==> src/rtl/prog_stream_loader_if.sv <==
// rtl/prog_stream_loader_if.sv - byte stream, core programming and status bundle for prog_stream_loader
//
// Signals:
//   s_data/s_valid/s_ready : byte stream from the source (UART receiver, debug FIFO)
//   prog/en/addr/instr     : core programming interface toward single_cycle_r32i
//   busy/done/err/word_cnt : loader status
// Modports:
//   master : the environment side (drives the byte stream, observes everything else)
//   slave  : the loader side
interface prog_stream_loader_if;
    logic [7:0]  s_data;
    logic        s_valid;
    logic        s_ready;
    logic        prog;
    logic        en;
    logic [31:0] addr;
    logic [31:0] instr;
    logic        busy;
    logic        done;
    logic        err;
    logic [15:0] word_cnt;

    modport master (
        output s_data, s_valid,
        input  s_ready, prog, en, addr, instr, busy, done, err, word_cnt
    );

    modport slave (
        input  s_data, s_valid,
        output s_ready, prog, en, addr, instr, busy, done, err, word_cnt
    );
endinterface

==> src/rtl/prog_stream_loader.sv <==
// rtl/prog_stream_loader.sv - boot-time loader writing a little-endian byte stream into instruction memory
//
// Ports:
//   clk  : system clock, all logic on posedge
//   rst  : synchronous active-high reset, priority over everything
//   bus  : prog_stream_loader_if.slave
//          s_data/s_valid in, s_ready out      - byte stream, transfer on s_valid && s_ready
//          prog/en/addr/instr out              - core programming interface
//          busy/done/err/word_cnt out          - status
// Stream format: 32-bit word count (LE), then that many 32-bit instruction words (LE).
// Every output is registered; next values are computed from the next state.
module prog_stream_loader #(
    parameter logic [31:0] BASE_ADDR = 32'h0000_0000,
    parameter int          MAX_WORDS = 1024
) (
    input  logic                  clk,
    input  logic                  rst,
    prog_stream_loader_if.slave   bus
);

    typedef enum logic [2:0] {
        ST_LEN,
        ST_CHECK,
        ST_DATA,
        ST_FLUSH,
        ST_RUN,
        ST_ERR
    } state_t;

    state_t      state_q, state_d;
    logic [1:0]  byte_idx_q, byte_idx_d;
    logic [31:0] len_q, len_d;
    // Only the three lower bytes need storing; the fourth arrives on the completing edge.
    logic [23:0] word_q, word_d;

    logic        s_ready_q, s_ready_d;
    logic        prog_q, prog_d;
    logic        en_q, en_d;
    logic [31:0] addr_q, addr_d;
    logic [31:0] instr_q, instr_d;
    logic        busy_q, busy_d;
    logic        done_q, done_d;
    logic        err_q, err_d;
    logic [15:0] word_cnt_q, word_cnt_d;

    logic        xfer;
    logic [15:0] word_cnt_inc;

    assign xfer         = bus.s_valid && s_ready_q;
    assign word_cnt_inc = word_cnt_q + 16'd1;

    always_comb begin
        state_d    = state_q;
        byte_idx_d = byte_idx_q;
        len_d      = len_q;
        word_d     = word_q;
        prog_d     = prog_q;
        en_d       = en_q;
        addr_d     = addr_q;
        instr_d    = instr_q;
        busy_d     = busy_q;
        done_d     = done_q;
        err_d      = err_q;
        word_cnt_d = word_cnt_q;
        s_ready_d  = 1'b0;

        case (state_q)
            ST_LEN: begin
                if (xfer) begin
                    byte_idx_d = byte_idx_q + 2'd1;
                    case (byte_idx_q)
                        2'd0: len_d[7:0]   = bus.s_data;
                        2'd1: len_d[15:8]  = bus.s_data;
                        2'd2: len_d[23:16] = bus.s_data;
                        default: begin
                            len_d[31:24] = bus.s_data;
                            state_d      = ST_CHECK;
                        end
                    endcase
                end
            end

            ST_CHECK: begin
                if (len_q == 32'd0 || len_q > 32'(MAX_WORDS)) begin
                    state_d = ST_ERR;
                end else begin
                    state_d = ST_DATA;
                end
            end

            ST_DATA: begin
                if (xfer) begin
                    byte_idx_d = byte_idx_q + 2'd1;
                    case (byte_idx_q)
                        2'd0: word_d[7:0]   = bus.s_data;
                        2'd1: word_d[15:8]  = bus.s_data;
                        2'd2: word_d[23:16] = bus.s_data;
                        default: begin
                            // addr and instr move together so the core never sees a mixed pair.
                            instr_d    = {bus.s_data, word_q};
                            prog_d     = 1'b1;
                            addr_d     = (word_cnt_q == 16'd0) ? BASE_ADDR : addr_q + 32'd4;
                            word_cnt_d = word_cnt_inc;
                            if ({16'd0, word_cnt_inc} == len_q) begin
                                state_d = ST_FLUSH;
                            end
                        end
                    endcase
                end
            end

            // One extra cycle with prog high so the final word gets a full write edge.
            ST_FLUSH: state_d = ST_RUN;

            ST_RUN:   state_d = ST_RUN;

            ST_ERR:   state_d = ST_ERR;

            default:  state_d = ST_ERR;
        endcase

        // Outputs follow the state being entered, so they line up with it on the same edge.
        s_ready_d = (state_d == ST_LEN) || (state_d == ST_DATA);

        if (state_d == ST_RUN) begin
            prog_d = 1'b0;
            en_d   = 1'b1;
            done_d = 1'b1;
            busy_d = 1'b0;
        end

        if (state_d == ST_ERR) begin
            prog_d = 1'b0;
            en_d   = 1'b0;
            err_d  = 1'b1;
            busy_d = 1'b0;
        end
    end

    always_ff @(posedge clk) begin
        if (rst) begin
            state_q    <= ST_LEN;
            byte_idx_q <= 2'd0;
            len_q      <= 32'd0;
            word_q     <= 24'd0;
            s_ready_q  <= 1'b0;
            prog_q     <= 1'b0;
            en_q       <= 1'b0;
            addr_q     <= BASE_ADDR;
            instr_q    <= 32'd0;
            busy_q     <= 1'b1;
            done_q     <= 1'b0;
            err_q      <= 1'b0;
            word_cnt_q <= 16'd0;
        end else begin
            state_q    <= state_d;
            byte_idx_q <= byte_idx_d;
            len_q      <= len_d;
            word_q     <= word_d;
            s_ready_q  <= s_ready_d;
            prog_q     <= prog_d;
            en_q       <= en_d;
            addr_q     <= addr_d;
            instr_q    <= instr_d;
            busy_q     <= busy_d;
            done_q     <= done_d;
            err_q      <= err_d;
            word_cnt_q <= word_cnt_d;
        end
    end

    assign bus.s_ready  = s_ready_q;
    assign bus.prog     = prog_q;
    assign bus.en       = en_q;
    assign bus.addr     = addr_q;
    assign bus.instr    = instr_q;
    assign bus.busy     = busy_q;
    assign bus.done     = done_q;
    assign bus.err      = err_q;
    assign bus.word_cnt = word_cnt_q;

endmodule

==> src/flat_wrapper.sv <==
// flat-port wrapper written by rule: the top's interface ports become plain ports
module prog_stream_loader_flat 
#(
    parameter logic [31:0] BASE_ADDR = 32'h0000_0000,
    parameter int          MAX_WORDS = 1024
)
  (clk, rst, bus_s_data, bus_s_valid, bus_s_ready, bus_prog, bus_en, bus_addr, bus_instr, bus_busy, bus_done, bus_err, bus_word_cnt);
  prog_stream_loader_if bus_i ();
  input  logic clk;
  input  logic rst;
  input wire logic [$bits(bus_i.s_data)-1:0] bus_s_data;
  input wire logic [$bits(bus_i.s_valid)-1:0] bus_s_valid;
  output wire logic [$bits(bus_i.s_ready)-1:0] bus_s_ready;
  output wire logic [$bits(bus_i.prog)-1:0] bus_prog;
  output wire logic [$bits(bus_i.en)-1:0] bus_en;
  output wire logic [$bits(bus_i.addr)-1:0] bus_addr;
  output wire logic [$bits(bus_i.instr)-1:0] bus_instr;
  output wire logic [$bits(bus_i.busy)-1:0] bus_busy;
  output wire logic [$bits(bus_i.done)-1:0] bus_done;
  output wire logic [$bits(bus_i.err)-1:0] bus_err;
  output wire logic [$bits(bus_i.word_cnt)-1:0] bus_word_cnt;
  assign bus_i.s_data = bus_s_data;
  assign bus_i.s_valid = bus_s_valid;
  assign bus_s_ready = bus_i.s_ready;
  assign bus_prog = bus_i.prog;
  assign bus_en = bus_i.en;
  assign bus_addr = bus_i.addr;
  assign bus_instr = bus_i.instr;
  assign bus_busy = bus_i.busy;
  assign bus_done = bus_i.done;
  assign bus_err = bus_i.err;
  assign bus_word_cnt = bus_i.word_cnt;
  prog_stream_loader #(.BASE_ADDR(BASE_ADDR), .MAX_WORDS(MAX_WORDS)) u_core (.clk(clk), .rst(rst), .bus(bus_i));
endmodule
==> config.mk <==
export PLATFORM = asap7
export DESIGN_NAME = prog_stream_loader_flat
export DESIGN_NICKNAME = d
export VERILOG_FILES = /design/src/rtl/prog_stream_loader_if.sv /design/src/rtl/prog_stream_loader.sv /design/src/flat_wrapper.sv
export SDC_FILE = /design/constraint.sdc
export NUM_CORES = 1
export LEC_CHECK = 0
export BUFFER_PORTS_ARGS = -buffer_cell BUFx3_ASAP7_75t_R
export CORE_MARGIN = 1
export CORE_UTILIZATION = 40
export CORNER = TC
export DETAILED_ROUTE_END_ITERATION = 10
export PLACE_DENSITY_LB_ADDON = 0.15
export SLEW_MARGIN = 10
export SYNTH_ARGS = -nofsm -noshare
export SYNTH_HDL_FRONTEND = slang
export SYNTH_SLANG_ARGS = --single-unit
==> constraint.sdc <==
# times in ps, capacitances in fF
create_clock -name clk -period 310 [get_ports clk]
set_input_delay 15.5 -clock clk [delete_from_list [all_inputs] [get_ports clk]]
set_output_delay 15.5 -clock clk [all_outputs]
set_load 10 [all_outputs]
==> results.md, run 1 <==
- The leakage power is ~140 nW.
- Dividing the detail-routed via count by the number of cells gives 6.85.
- The cell type group with the largest total delay on the critical path is simple AND/OR/NAND/NOR gates.
- The endpoint of the worst-slack reg-to-reg timing path is u_core.bus.addr[22]$_SDFFE_PP0P_.
- The maximum clock frequency is between 3000 and 4000 MHz.
- The share of post-route cells with drive strength above 1 is a little under half.
- In this run the cell area measured after placement is 111 um2.
- The worst pin sits at a relative slew slack of between 60% and 70%.
- The netlist uses 27 different library cells.
- The global-route wire length before repair is roughly 3.2 mm.
- The number of nets with antenna violations after detailed routing is 0.
- For the worst setup path, the data arrival time is 396 ps.
- The startpoint of the tightest hold check path is bus_s_valid.
- On the final layout, the worst clock skew is approximately 13 ps.
- The I/O pin count is 97.
- The clock network is responsible for a little under half of the overall power.
- VDD sags by at most ~0.005 V.
- The proportion of total power due to net switching is a little under a quarter.
- The post-route worst setup slack is -16.7 ps.
- The sum of M3 wire segment lengths after detailed routing is approximately 980 um.
- The detailed-placement wirelength estimate is around 1.4 mm.
- In this run the cell area of the synthesized design comes to 97.2 um2.
- The TritonCTS clock tree is built.
- The relative contribution of combinational cells to total power is 6.7%.
- The worst reg2reg path depth is 7.
- The completed layout was analyzed and its total power is 1.23 mW.
- The signal on the critical path passes through OR2x2 > OR5x1 > BUFx3 > OR4x1 > OR5x1 > XNOR2x2 > AND2x2.
- The internal power of the cells totals 0.943 mW.
- The port buffer count is 94.
- For this run, design rule violations remaining after detail routing come to 0.
- The cell seen most often among critical-path stages is OR5x1_ASAP7_75t_R.
- The switching power total is slightly below 0.3 mW.
- The total overflow reported by the global router is 0.
- After floorplanning, the core was divided into 57 placement rows.
- TritonCTS created 17 clock buffers.
- The classification of the worst-slack hold path is primary input to flop.
- The number of global-route vias before repair is ~6,600.
- After routing the design area is around 120 um2.
- The category of the most critical setup path is flop to flop.
- The count of placed standard cells in the final layout, fillers left out is a little over 1,000.
- Once layout is complete, the utilization of the core stands at about half.
- The region available for standard cell placement spans 239 um2.
- The number of warnings issued by yosys is 1.
- The clock insertion delay at the later pin of the skew report is between 90 and 100 ps.
- The die width is 17.6 um.
- Along the worst path, the maximum fanout reaches 6.
- The final reports fail on negative setup slack.
- Global routing used 8.17% of the available tracks across all layers.
- The longest clock path from root to sink contains 2 buffers.
- Data on the critical path is required at its endpoint by 380 ps.
- Together, buffers and inverters on the worst path number 1.
- Power spread over the standard cell area amounts to ~10,000 mW/mm2.
- Setup repair after global routing could not meet its margin everywhere.
- The category of the worst setup path launch point is a flop.
- The number of placed instances with taps included is 960.
- The floorplan step defined a die boundary enclosing around 310 um2.
- Counting every instance in the synthesized netlist gives roughly 740.
- The area growth from synthesis to final layout is 24.2%.
- The worst hold slack across all endpoints is roughly 9.8 ps.
- The sum of negative setup slack is -123 ps.
- The master of the slowest instance on the critical path is DFFHQNx1_ASAP7_75t_R.
- The final count of hold timing violations was 0.
- After detailed routing, the M4 layer carries between 150 and 200 um of wire.
- The count of pins over their slew limit is 0.
- Entering global routing, the biggest net connects 67 pins.
- The layout net count is ~920.
- The starting density of the core is 40.6%.
- The tree is rooted in a BUFx4_ASAP7_75t_R.
- Setup violations remaining at the end of the flow were counted as 15.
- Summing over every cut layer, the via total after detailed routing is a little over 7,000.
- The kind of capture point of the worst setup path is a flop.
- Of the synthesized area, sequential elements account for a little over two fifths.
- The number of sinks driven by the clock tree is 145.
- The flow ran to the end, but the final reports show violations.
- At the pin with the least slew margin, the transition time is around 130 ps.
- Sequential cells burn about 46% of the power.
- For this run, the detailed router's first-pass iteration total came to 3.
- The M2 routed wirelength after detailed routing is between 800 and 900 um.
- The detail-routed net length per standard cell is 1.98 um.
- The die is 17.6 um tall.
- After layout, the minimum clock period comes to 327 ps.
- The critical register-to-register path startpoint is u_core.byte_idx_q[1]$_SDFFE_PP0P_.
- The minimum setup slack among reg-to-reg paths is -17 ps.
- After synthesis the netlist holds a flip-flop and latch count of roughly 150.
- The sum of routed wire length over all layers is around 2.1 mm.
- Counting instances, the worst hold path has a depth of 5.
- The maximum cell stage delay along the critical path is 53 ps.
- In the finished design, the share of the clock period the worst path needs comes to 105%.
- The number of max-capacitance violations reported is 0.
- The congestion estimate from routability-driven global placement came to 0.570.
- The worst hold path terminates at u_core.byte_idx_q[0]$_SDFFE_PP0P_.
- The post-synthesis average cell area is 0.132 um2.
- The total number of H-tree levels is 4.
- The placement-stage worst setup slack is -20.5 ps.
- The violation count after the first detailed-routing iteration is ~230.
- The count of antenna diodes in the layout is 0.
- Clock-pin slew was measured on the worst setup and hold paths at approximately 16 ps.
## layer usage
metal	up-vias	global-route usage, %	part of all wire [%]
M6	0	0	0
M5	0	2.03	2.5
M4	62	2.68	7.5
M2	3871	19.3	42
M7	-	0	0
M3	322	15.9	48
M1	2823	-	-
## worst max-delay path by stage
stage                                             endpoint  cells past startpoint                         startpoint  slack, ps
after CTS                 u_core.bus.addr[22]$_SDFFE_PP0P_                      7  u_core.byte_idx_q[1]$_SDFFE_PP0P_        -15
after global placement    u_core.bus.addr[23]$_SDFFE_PP0P_                      7    u_core.bus.addr[6]$_SDFFE_PP0P_        -17
after floorplan           u_core.bus.addr[28]$_SDFFE_PP0P_                      7  u_core.byte_idx_q[0]$_SDFFE_PP0P_        -37
after global routing      u_core.bus.addr[22]$_SDFFE_PP0P_                      7  u_core.byte_idx_q[0]$_SDFFE_PP0P_        -24
after detailed placement  u_core.bus.addr[23]$_SDFFE_PP0P_                      7    u_core.bus.addr[9]$_SDFFE_PP0P_        -20
final                     u_core.bus.addr[22]$_SDFFE_PP0P_                      7  u_core.byte_idx_q[1]$_SDFFE_PP0P_        -17
## cell usage in the layout (no fill, tap or decap), drive strengths merged
cell / netlist / layout
OR2: 20 / 20
AND5: 4 / 4
OA211: 99 / 99
OR5: 11 / 11
BUF: 52 / 226
XOR2: 12 / 12
OR4: 22 / 22
OR3: 34 / 34
OA21: 4 / 4
AND2: 26 / 26
NOR2: 11 / 11
AND4: 11 / 11
NAND3: 1 / 1
OAI21: 16 / 16
TIELO: 1 / 2
CKINVDC: 0 / 2
INV: 91 / 98
AO21: 13 / 13
NAND2: 96 / 96
AND3: 29 / 29
AOI21: 2 / 2
DFFHQN: 145 / 145
AO22: 1 / 1
XNOR2: 35 / 35
## power groups by stage
| stage | clock (mW) | combinational [mW] | sequential, mW |
|---|---|---|---|
| floorplan | 0 | 0.0597 | 0.588 |
| global placement | 0 | 0.0744 | 0.588 |
| detailed placement | 0 | 0.0749 | 0.588 |
| CTS | 0.588 | 0.0808 | 0.569 |
| global route | 0.605 | 0.0862 | 0.568 |
| finish | 0.582 | 0.0822 | 0.569 |
## cells by family after synthesis
family                 Yosys count  synth area share [%]
flip-flops                     145                  43.5
AO/OA/AOI/OAI                  135                  15.8
AND/OR/NAND/NOR                265                  24.9
XOR/XNOR                        47                  7.77
other                            1                0.0450
buffers and inverters          143                  8.07
## layout make-up
cell class              instances  area, um2
tie cells                       2     0.0875
well taps                     114       3.32
clock buffers                  23       4.80
multi-input cells             447       47.1
inverters                      91       4.01
flip-flops and latches        145       42.3
repair buffers                203       17.7
fillers                      1174        119
clock inverters                 9       1.37
## cell usage after synthesis, drive strengths merged
| master | instances | area, um2 |
|---|---|---|
| AOI21 | 2 | 0.233 |
| INV | 91 | 3.98 |
| OR2 | 20 | 1.75 |
| AO22 | 1 | 0.131 |
| AND3 | 29 | 2.55 |
| OAI21 | 16 | 1.87 |
| XNOR2 | 35 | 5.63 |
| OA21 | 4 | 0.408 |
| NAND3 | 1 | 0.160 |
| AND4 | 11 | 1.12 |
| TIELO | 1 | 0.0437 |
| OA211 | 99 | 11.5 |
| NAND2 | 96 | 8.40 |
| OR3 | 34 | 2.97 |
| OR4 | 22 | 2.25 |
| OR5 | 11 | 1.28 |
| DFFHQN | 145 | 42.3 |
| AND2 | 26 | 2.27 |
| AND5 | 4 | 0.467 |
| NOR2 | 11 | 0.962 |
| BUF | 52 | 3.86 |
| XOR2 | 12 | 1.92 |
| AO21 | 13 | 1.14 |
## worst min-delay path: stages
cell and delay, ps:
BUFx2_ASAP7_75t_R 15, BUFx3_ASAP7_75t_R 19, AND2x2_ASAP7_75t_R 22, AO21x1_ASAP7_75t_R 20
AND3x1_ASAP7_75t_R 16
## registers in the layout, summed over array words and instances (netlist names), 2 cells and up
signal,count
u_core.word_q,24
u_core.byte_idx_q,2
u_core.bus.word_cnt,16
u_core.len_q,32
u_core.state_q,3
u_core.bus.instr,32
u_core.bus.addr,30
## timing repair
item	CTS	global route
resized for setup	1	5
setup buffers	8	4
gates cloned	0	1
endpoints found under the hold margin	72	4
hold buffers	25	4
endpoints found under the setup margin	18	33
pin swaps	19	8
(Power assumes the default switching activity.)
==> run 2: changes to the inputs <==
==> constraint.sdc (replaced) <==
# times in ps, capacitances in fF
create_clock -name clk -period 270 [get_ports clk]
set_input_delay 13.5 -clock clk [delete_from_list [all_inputs] [get_ports clk]]
set_output_delay 13.5 -clock clk [all_outputs]
set_load 10 [all_outputs]
==> results.md, run 2 (synthesis gave the netlist of run 1 again) <==
- The run finished, with violations left.
- The final reports fail on negative setup slack.
- The total overflow reported by the global router is 0.
- The sequential group share of total power is approximately 45%.
- The relative contribution of combinational cells to total power is around 8%.
- The worst-case headroom to the max-slew limit is about three quarters.
- The total number of H-tree levels is 4.
- The core region is 239 um2.
- STA puts the critical path data required time at 340 ps.
- The clock insertion delay at the later pin of the skew report is between 80 and 90 ps.
- The first detailed-routing pass took 4 iterations.
- The y dimension of the die is about 18 um.
- The maximum clock frequency is just over 3000 MHz.
- The category of the worst setup path launch point is a flop.
- The total of fill cells in the finished design is 1,216.
- Setup repair after global routing could not meet its margin everywhere.
- The clock skew after layout is 8.92 ps.
- The root buffer cell is BUFx4_ASAP7_75t_R.
- For this run, design rule violations remaining after detail routing come to 0.
- The final cell utilization of the core is approximately 54%.
- The tool flagged a number of max-cap violations equal to 0.
- VDD sags by at most about 0.0048 V.
- The final count of hold timing violations is 0.
- The detail-routed net length per standard cell is approximately 2.0 um.
- The time the final worst path needs with I/O delays and setup is around 330 ps.
- The starting density of the core is between 40% and 50%.
- The endpoint of the worst-slack reg-to-reg timing path is u_core.bus.addr[22]$_SDFFE_PP0P_.
- The critical register-to-register path startpoint is u_core.byte_idx_q[1]$_SDFFE_PP0P_.
- The most critical setup path has its endpoint at u_core.bus.addr[22]$_SDFFE_PP0P_.
- The proportion of total power due to net switching is roughly 22%.
- From synthesis to final layout, the design area changed by 31.9%.
- The register area is between 40 and 50 um2.
- The worst setup path is captured at a flop.
- The global placer's final weighted congestion is roughly 0.58.
- After layout, the worst setup slack is -60.9 ps.
- The detailed-routed wire length on M4 is 154 um.
- Summed over all layers, the routed wires come to between 2 and 2.5 mm.
- The detail route stage leaves a number of antenna-violating nets equal to 0.
- The I/O pin count is 97.
- Data on the critical path arrives at its endpoint at roughly 400 ps.
- OpenSTA, run right after detailed placement, puts the worst setup slack at -73.5 ps.
- The count of buffers added on input and output ports is 94.
- The layout net count is 972.
- Across all layers, the routed design uses 7,256 vias.
- Final hold analysis gives a worst-case slack of roughly 8.4 ps.
- The number of global-route vias before repair was a little under 7,000.
- The largest driver fanout on the critical path is 6.
- The internal power is about 1.1 mW.
- Counting along the longest clock path gives a buffer depth of 2.
- The repair_antennas step left the layout with diodes totalling 0.
- In the layout the commonest cells are BUFx3_ASAP7_75t_R (192), DFFHQNx1_ASAP7_75t_R (145), OA211x2_ASAP7_75t_R (99).
- The multi-input combinational cells in the finished layout cover a total of 47.8 um2.
- The worst reg2reg path depth is 7.
- The share of post-route cells with drive strength above 1 is a little over 50%.
- The actual transition at the worst max-transition pin is ~83 ps.
- The switching power total is 0.322 mW.
- The count of pins over their slew limit came to 0.
- TritonCTS built the clock tree.
- The clock transition time at the flip-flop clock pins of the worst setup and hold paths is ~15 ps.
- The die footprint is just over 300 um2.
- The most common cell after layout, fill and taps aside is BUFx3_ASAP7_75t_R.
- The number of buffers created by CTS is 17.
- Setup violations remaining at the end of the flow were counted as 49.
- The detailed-placement wirelength estimate is 1.49 mm.
- The M2 routed wirelength after detailed routing is 871 um.
- The critical path startpoint is u_core.byte_idx_q[1]$_SDFFE_PP0P_.
- For this run, the total global-route usage over all layers was measured as under 10%.
- Row generation in the floorplan step produced 57 rows.
- For this design, the sink count on the clock tree is 145.
- Dividing the final minimum period by the clock period gives 123%.
- The via-per-instance ratio is about 6.7.
- Detailed routing placed a total of approximately 1.1 mm of wire on M3.
- Setup slack on the worst reg-to-reg path comes out at -61 ps.
- The leakage power is approximately 160 nW.
- The clock network accounts for a little under half of the total power.
- The classification of the worst-slack hold path is primary input to flop.
- The total power per unit cell area is 11,300 mW/mm2.
- Entering global routing, the biggest net connects 45 pins.
- Measured along the x axis, the die boundary spans 17.6 um.
- The violation count after the first detailed-routing iteration is 132.
- By startpoint and endpoint, the worst setup path is classified as flop to flop.
- The global-route wire length before repair is about 3.3 mm.
==> run 2: per-stage QoR <==
stage / instances / setup TNS [ps] / total power [mW] / cell area, um2
finish: 1087 / -1422 / 1.45 / 128
global route: 1087 / -1797 / 1.48 / 128
CTS: 1080 / -1500 / 1.46 / 127
detailed placement: 1002 / -1563 / 0.774 / 116
global placement: 1002 / -1359 / 0.774 / 116
floorplan: 737 / -1654 / 0.744 / 98.5
==> run 2: area by class of cell <==
cell class | instances | share of cell area (%)
clock buffer | 24 | 4.08
sequential | 145 | 33.0
inverter | 91 | 3.14
timing repair buffer | 257 | 19.2
multi-input combinational | 447 | 37.2
tap | 114 | 2.59
clock inverter | 7 | 0.682
tie | 2 | 0.0682
==> run 2: timing repair <==
item                                    4_1_cts  5_1_grt
endpoints found under the setup margin       77      102
resized for setup                            38       22
pin swaps                                    34       49
gates cloned                                  4        0
hold endpoints to repair                     70        3
hold buffers                                 24        3
setup buffers                                22       13
==> run 2: worst max-delay path, cell delays in order, from the launching register on <==
cell                  delay (ps)
DFFHQNx1_ASAP7_75t_R          54
OR2x2_ASAP7_75t_R             28
OR5x1_ASAP7_75t_R             59
BUFx3_ASAP7_75t_R             26
OR4x2_ASAP7_75t_R             51
OR5x1_ASAP7_75t_R             48
XNOR2x2_ASAP7_75t_R           31
AND2x2_ASAP7_75t_R            19
==> run 2: power groups by stage <==
| stage | registers (mW) | logic, mW | clock network (mW) |
|---|---|---|---|
| floorplan | 0.675 | 0.0695 | 0 |
| global placement | 0.673 | 0.100 | 0 |
| detailed placement | 0.674 | 0.101 | 0 |
| CTS | 0.653 | 0.111 | 0.692 |
| global route | 0.652 | 0.120 | 0.710 |
| finish | 0.653 | 0.115 | 0.686 |
==> run 2: how the worst min path moves through the flow <==
stage	endpoint	from	cells past startpoint	slack (ps)
3_5_place_dp	u_core.bus.err$_SDFFE_PP0P_	rst	2	40
4_1_cts	u_core.bus.instr[31]$_SDFFE_PP0P_	bus_s_data[7]	4	0.3
5_1_grt	u_core.byte_idx_q[0]$_SDFFE_PP0P_	bus_s_valid	5	5
3_3_place_gp	u_core.bus.err$_SDFFE_PP0P_	rst	2	40
6_report	u_core.byte_idx_q[0]$_SDFFE_PP0P_	bus_s_valid	5	8
2_1_floorplan	u_core.word_q[0]$_SDFFE_PP0P_	bus_s_data[0]	1	33
==> run 2: metal layers <==
metal / vias up / GRT usage (%) / share of wire [%]
M1: 2930 / - / -
M2: 3958 / 19.1 / 41
M3: 306 / 17.4 / 50
M4: 62 / 2.68 / 7.2
M5: 0 / 1.94 / 2.1
M6: 0 / 0 / 0
M7: - / 0 / 0
==> run 3: changes to the inputs <==
--- a/config.mk
+++ b/config.mk
@@ -6,8 +6,10 @@
 export NUM_CORES = 1
 export LEC_CHECK = 0
 export BUFFER_PORTS_ARGS = -buffer_cell BUFx3_ASAP7_75t_R
+export CELL_PAD_IN_SITES_DETAIL_PLACEMENT = 0
+export CELL_PAD_IN_SITES_GLOBAL_PLACEMENT = 1
 export CORE_MARGIN = 1
-export CORE_UTILIZATION = 40
+export CORE_UTILIZATION = 42
 export CORNER = TC
 export DETAILED_ROUTE_END_ITERATION = 10
 export PLACE_DENSITY_LB_ADDON = 0.15
==> results.md, run 3 (synthesis gave the netlist of run 1 again) <==
- The flow ran to the end, but the final reports show violations.
- The final reports fail on negative setup slack.
- In this run the most used layer during global routing was M2.
- Counting the buffers created by CTS gives 17.
- The starting density of the core is 42.4%.
- The total routing resource utilization after global routing is under 10%.
- The sequential group share of total power is about 44%.
- The total overflow reported by the global router is 0.
- For this run, global-route usage on M3 was measured as between 15 and 20%.
- Clock tree synthesis found a total of between 100 and 150 sinks.
- The pin count of the biggest net entering global routing is about 50.
- The final critical path takes up 120% of the cycle.
- Headroom to the max-slew limit came out at 75.4%.
- Derived from the worst setup path, the maximum achievable clock frequency is a little over 3000 MHz.
- The die is between 15 and 20 um wide.
- Across all setup checks in the final design, the least slack found is -54.1 ps.
- The tool flagged a number of max-cap violations equal to 0.
- For the final database, setup skew stands at 5.48 ps.
- The worst hold path cell count is 4.
- The floorplan step defined a die boundary enclosing approximately 300 um2.
- CTS built an H-tree with a depth of 4.
- The core region is 229 um2.
- The required time at the worst-slack endpoint is about 340 ps.
- Combinational cells account for around 7.5% of the total power.
- The internal portion of the total power is around 1.2 mW.
- The largest driver fanout on the critical path is 6.
- The port buffer count is 94.
- The detailed router finished its first iteration with between 150 and 200 violations.
- Measured on the finished design, the core utilization comes to a little under three fifths.
- In this run the power density over the cells is between 10,000 and 15,000 mW/mm2.
- The final count of hold timing violations is 0.
- Summed over all cells, the static leakage comes to roughly 160 nW.
- Before antenna repair, the detailed router went through 4 iterations.
- After legalization and detailed placement, the total HPWL measured about 1.5 mm.
- In the global route stage, M4 resource usage came out at under 10%.
- After layout, the design draws a total of approximately 1.5 mW.
- The category of the most critical setup path is flop to flop.
- The detail-routed net length per standard cell is 1.95 um.
- The TritonCTS clock tree is built.
- The worst reg2reg path depth is 7.
- After detailed routing, the number of remaining DRC violations is 0.
- The total number of placement rows is 56.
- The actual transition at the worst max-transition pin is roughly 80 ps.
- Summing over every cut layer, the via total after detailed routing is roughly 7,400.
- The global placer's final weighted congestion is between 0.5 and 0.6.
- The root buffer cell is BUFx4_ASAP7_75t_R.
- The final layout contains ~1,000 nets.
- The classification of the worst-slack hold path is primary input to flop.
- The count of pins over their slew limit came to 0.
- The time the final worst path needs with I/O delays and setup is 324 ps.
- The library cell used most frequently in the layout, excluding fill and tap cells, is BUFx3_ASAP7_75t_R.
- In the final layout, the share of cells above drive strength 1 is roughly 52%.
- The worst-case IR drop observed on VDD is ~0.0056 V.
- Net switching is roughly 22% of the power.
- In the layout the commonest cells are BUFx3_ASAP7_75t_R (218), DFFHQNx1_ASAP7_75t_R (145), OA211x2_ASAP7_75t_R (99).
- In the global route stage, M2 resource usage came out at between 20 and 25%.
- The sum of routed wire length over all layers is 2.15 mm.
- The final-report setup violation count is 45.
- The category of the worst setup path launch point is a flop.
- The number of global-route vias before repair is around 7,000.
- Setup repair after global routing could not meet its margin everywhere.
- The switching power total is between 0.3 and 0.4 mW.
- The fraction of power consumed by the clock network is roughly half.
- STA classifies the critical path endpoint as a flop.
- The y dimension of the die is 17.2 um.
- The via-per-instance ratio is 6.70.
- For the worst-skew pair, the clock arrives at the later sink with an insertion delay of approximately 84 ps.
- The repair_antennas step left the layout with diodes totalling 0.
- In this run the deepest clock path goes through 2 buffers.
- For this run, the number of standard cells in the final layout without fillers is ~1,100.
- The I/O pin count is just under 100.
- The area growth from synthesis to final layout is 33.7%.
- The arrival time reported for the critical path endpoint is ~390 ps.
- In this run the remaining antenna-violating nets after routing total 0.
- The number of placed instances with taps included is 1,001.
- The global-route wire length before repair is ~3.4 mm.
- The clock transition time at the flip-flop clock pins of the worst setup and hold paths is ~17 ps.
[run 3: power by group through the flow]
stage	logic [mW]	registers (mW)	clock network, mW
global route	0.118	0.652	0.757
detailed placement	0.100	0.674	0
CTS	0.110	0.653	0.738
floorplan	0.0695	0.675	0
global placement	0.0998	0.673	0
finish	0.113	0.652	0.732
[run 3: per-layer routing]
layer / part of all wire (%) / wire (um)
M4: 7.1 / 152
M5: 2.5 / 53
M2: 42 / 908
M7: 0 / 0
M6: 0 / 0
M3: 48 / 1040
[run 3: area by class of cell]
class / count / area (um2)
Multi-Input combinational cell: 448 / 48.4
Timing Repair Buffer: 273 / 25.4
Sequential cell: 145 / 42.3
Clock inverter: 5 / 0.729
Inverter: 91 / 4.02
Fill cell: 1165 / 99.4
Tap cell: 112 / 3.27
Clock buffer: 27 / 5.86
Tie cell: 2 / 0.0875
[run 3: critical path: stages, from the launching register on]
cell                  delay [ps]
DFFHQNx1_ASAP7_75t_R          53
OR2x2_ASAP7_75t_R             28
OR5x1_ASAP7_75t_R             52
OR5x1_ASAP7_75t_R             50
OR5x1_ASAP7_75t_R             56
BUFx6f_ASAP7_75t_R            26
XNOR2x2_ASAP7_75t_R           29
AND2x2_ASAP7_75t_R            19
[run 3: per-stage QoR]
step           hold WS (ps)  instance area [um2]  TNS, ps  setup WS, ps
6_report               4.51                  130    -1308         -54.1
5_1_grt               0.230                  130    -1749         -63.2
4_1_cts               0.149                  127    -1167         -55.1
3_5_place_dp           41.7                  116    -1596         -59.6
3_3_place_gp           41.1                  116    -1435         -57.2
2_1_floorplan          32.9                 98.5    -1654         -77.2
[run 3: timing repair]
action / in CTS / in global routing
pin swaps: 28 / 21
setup buffers: 13 / 24
setup endpoints to repair: 72 / 59
hold buffers: 25 / 1
gates cloned: 4 / 3
resized for setup: 19 / 16
endpoints found under the hold margin: 79 / 1
[run 3: path summary, 6_finish.rpt]
| path | startpoint | end | slack [ps] |
|---|---|---|---|
| hold reg to reg | u_core.bus.err$_SDFFE_PP0P_ | u_core.bus.err$_SDFFE_PP0P_ | 54 |
| setup reg to reg | u_core.byte_idx_q[0]$_SDFFE_PP0P_ | u_core.bus.addr[23]$_SDFFE_PP0P_ | -54 |
| setup / recovery | u_core.byte_idx_q[0]$_SDFFE_PP0P_ | u_core.bus.addr[23]$_SDFFE_PP0P_ | -54 |
| hold / removal | bus_s_data[4] | u_core.bus.instr[28]$_SDFFE_PP0P_ | 5 |
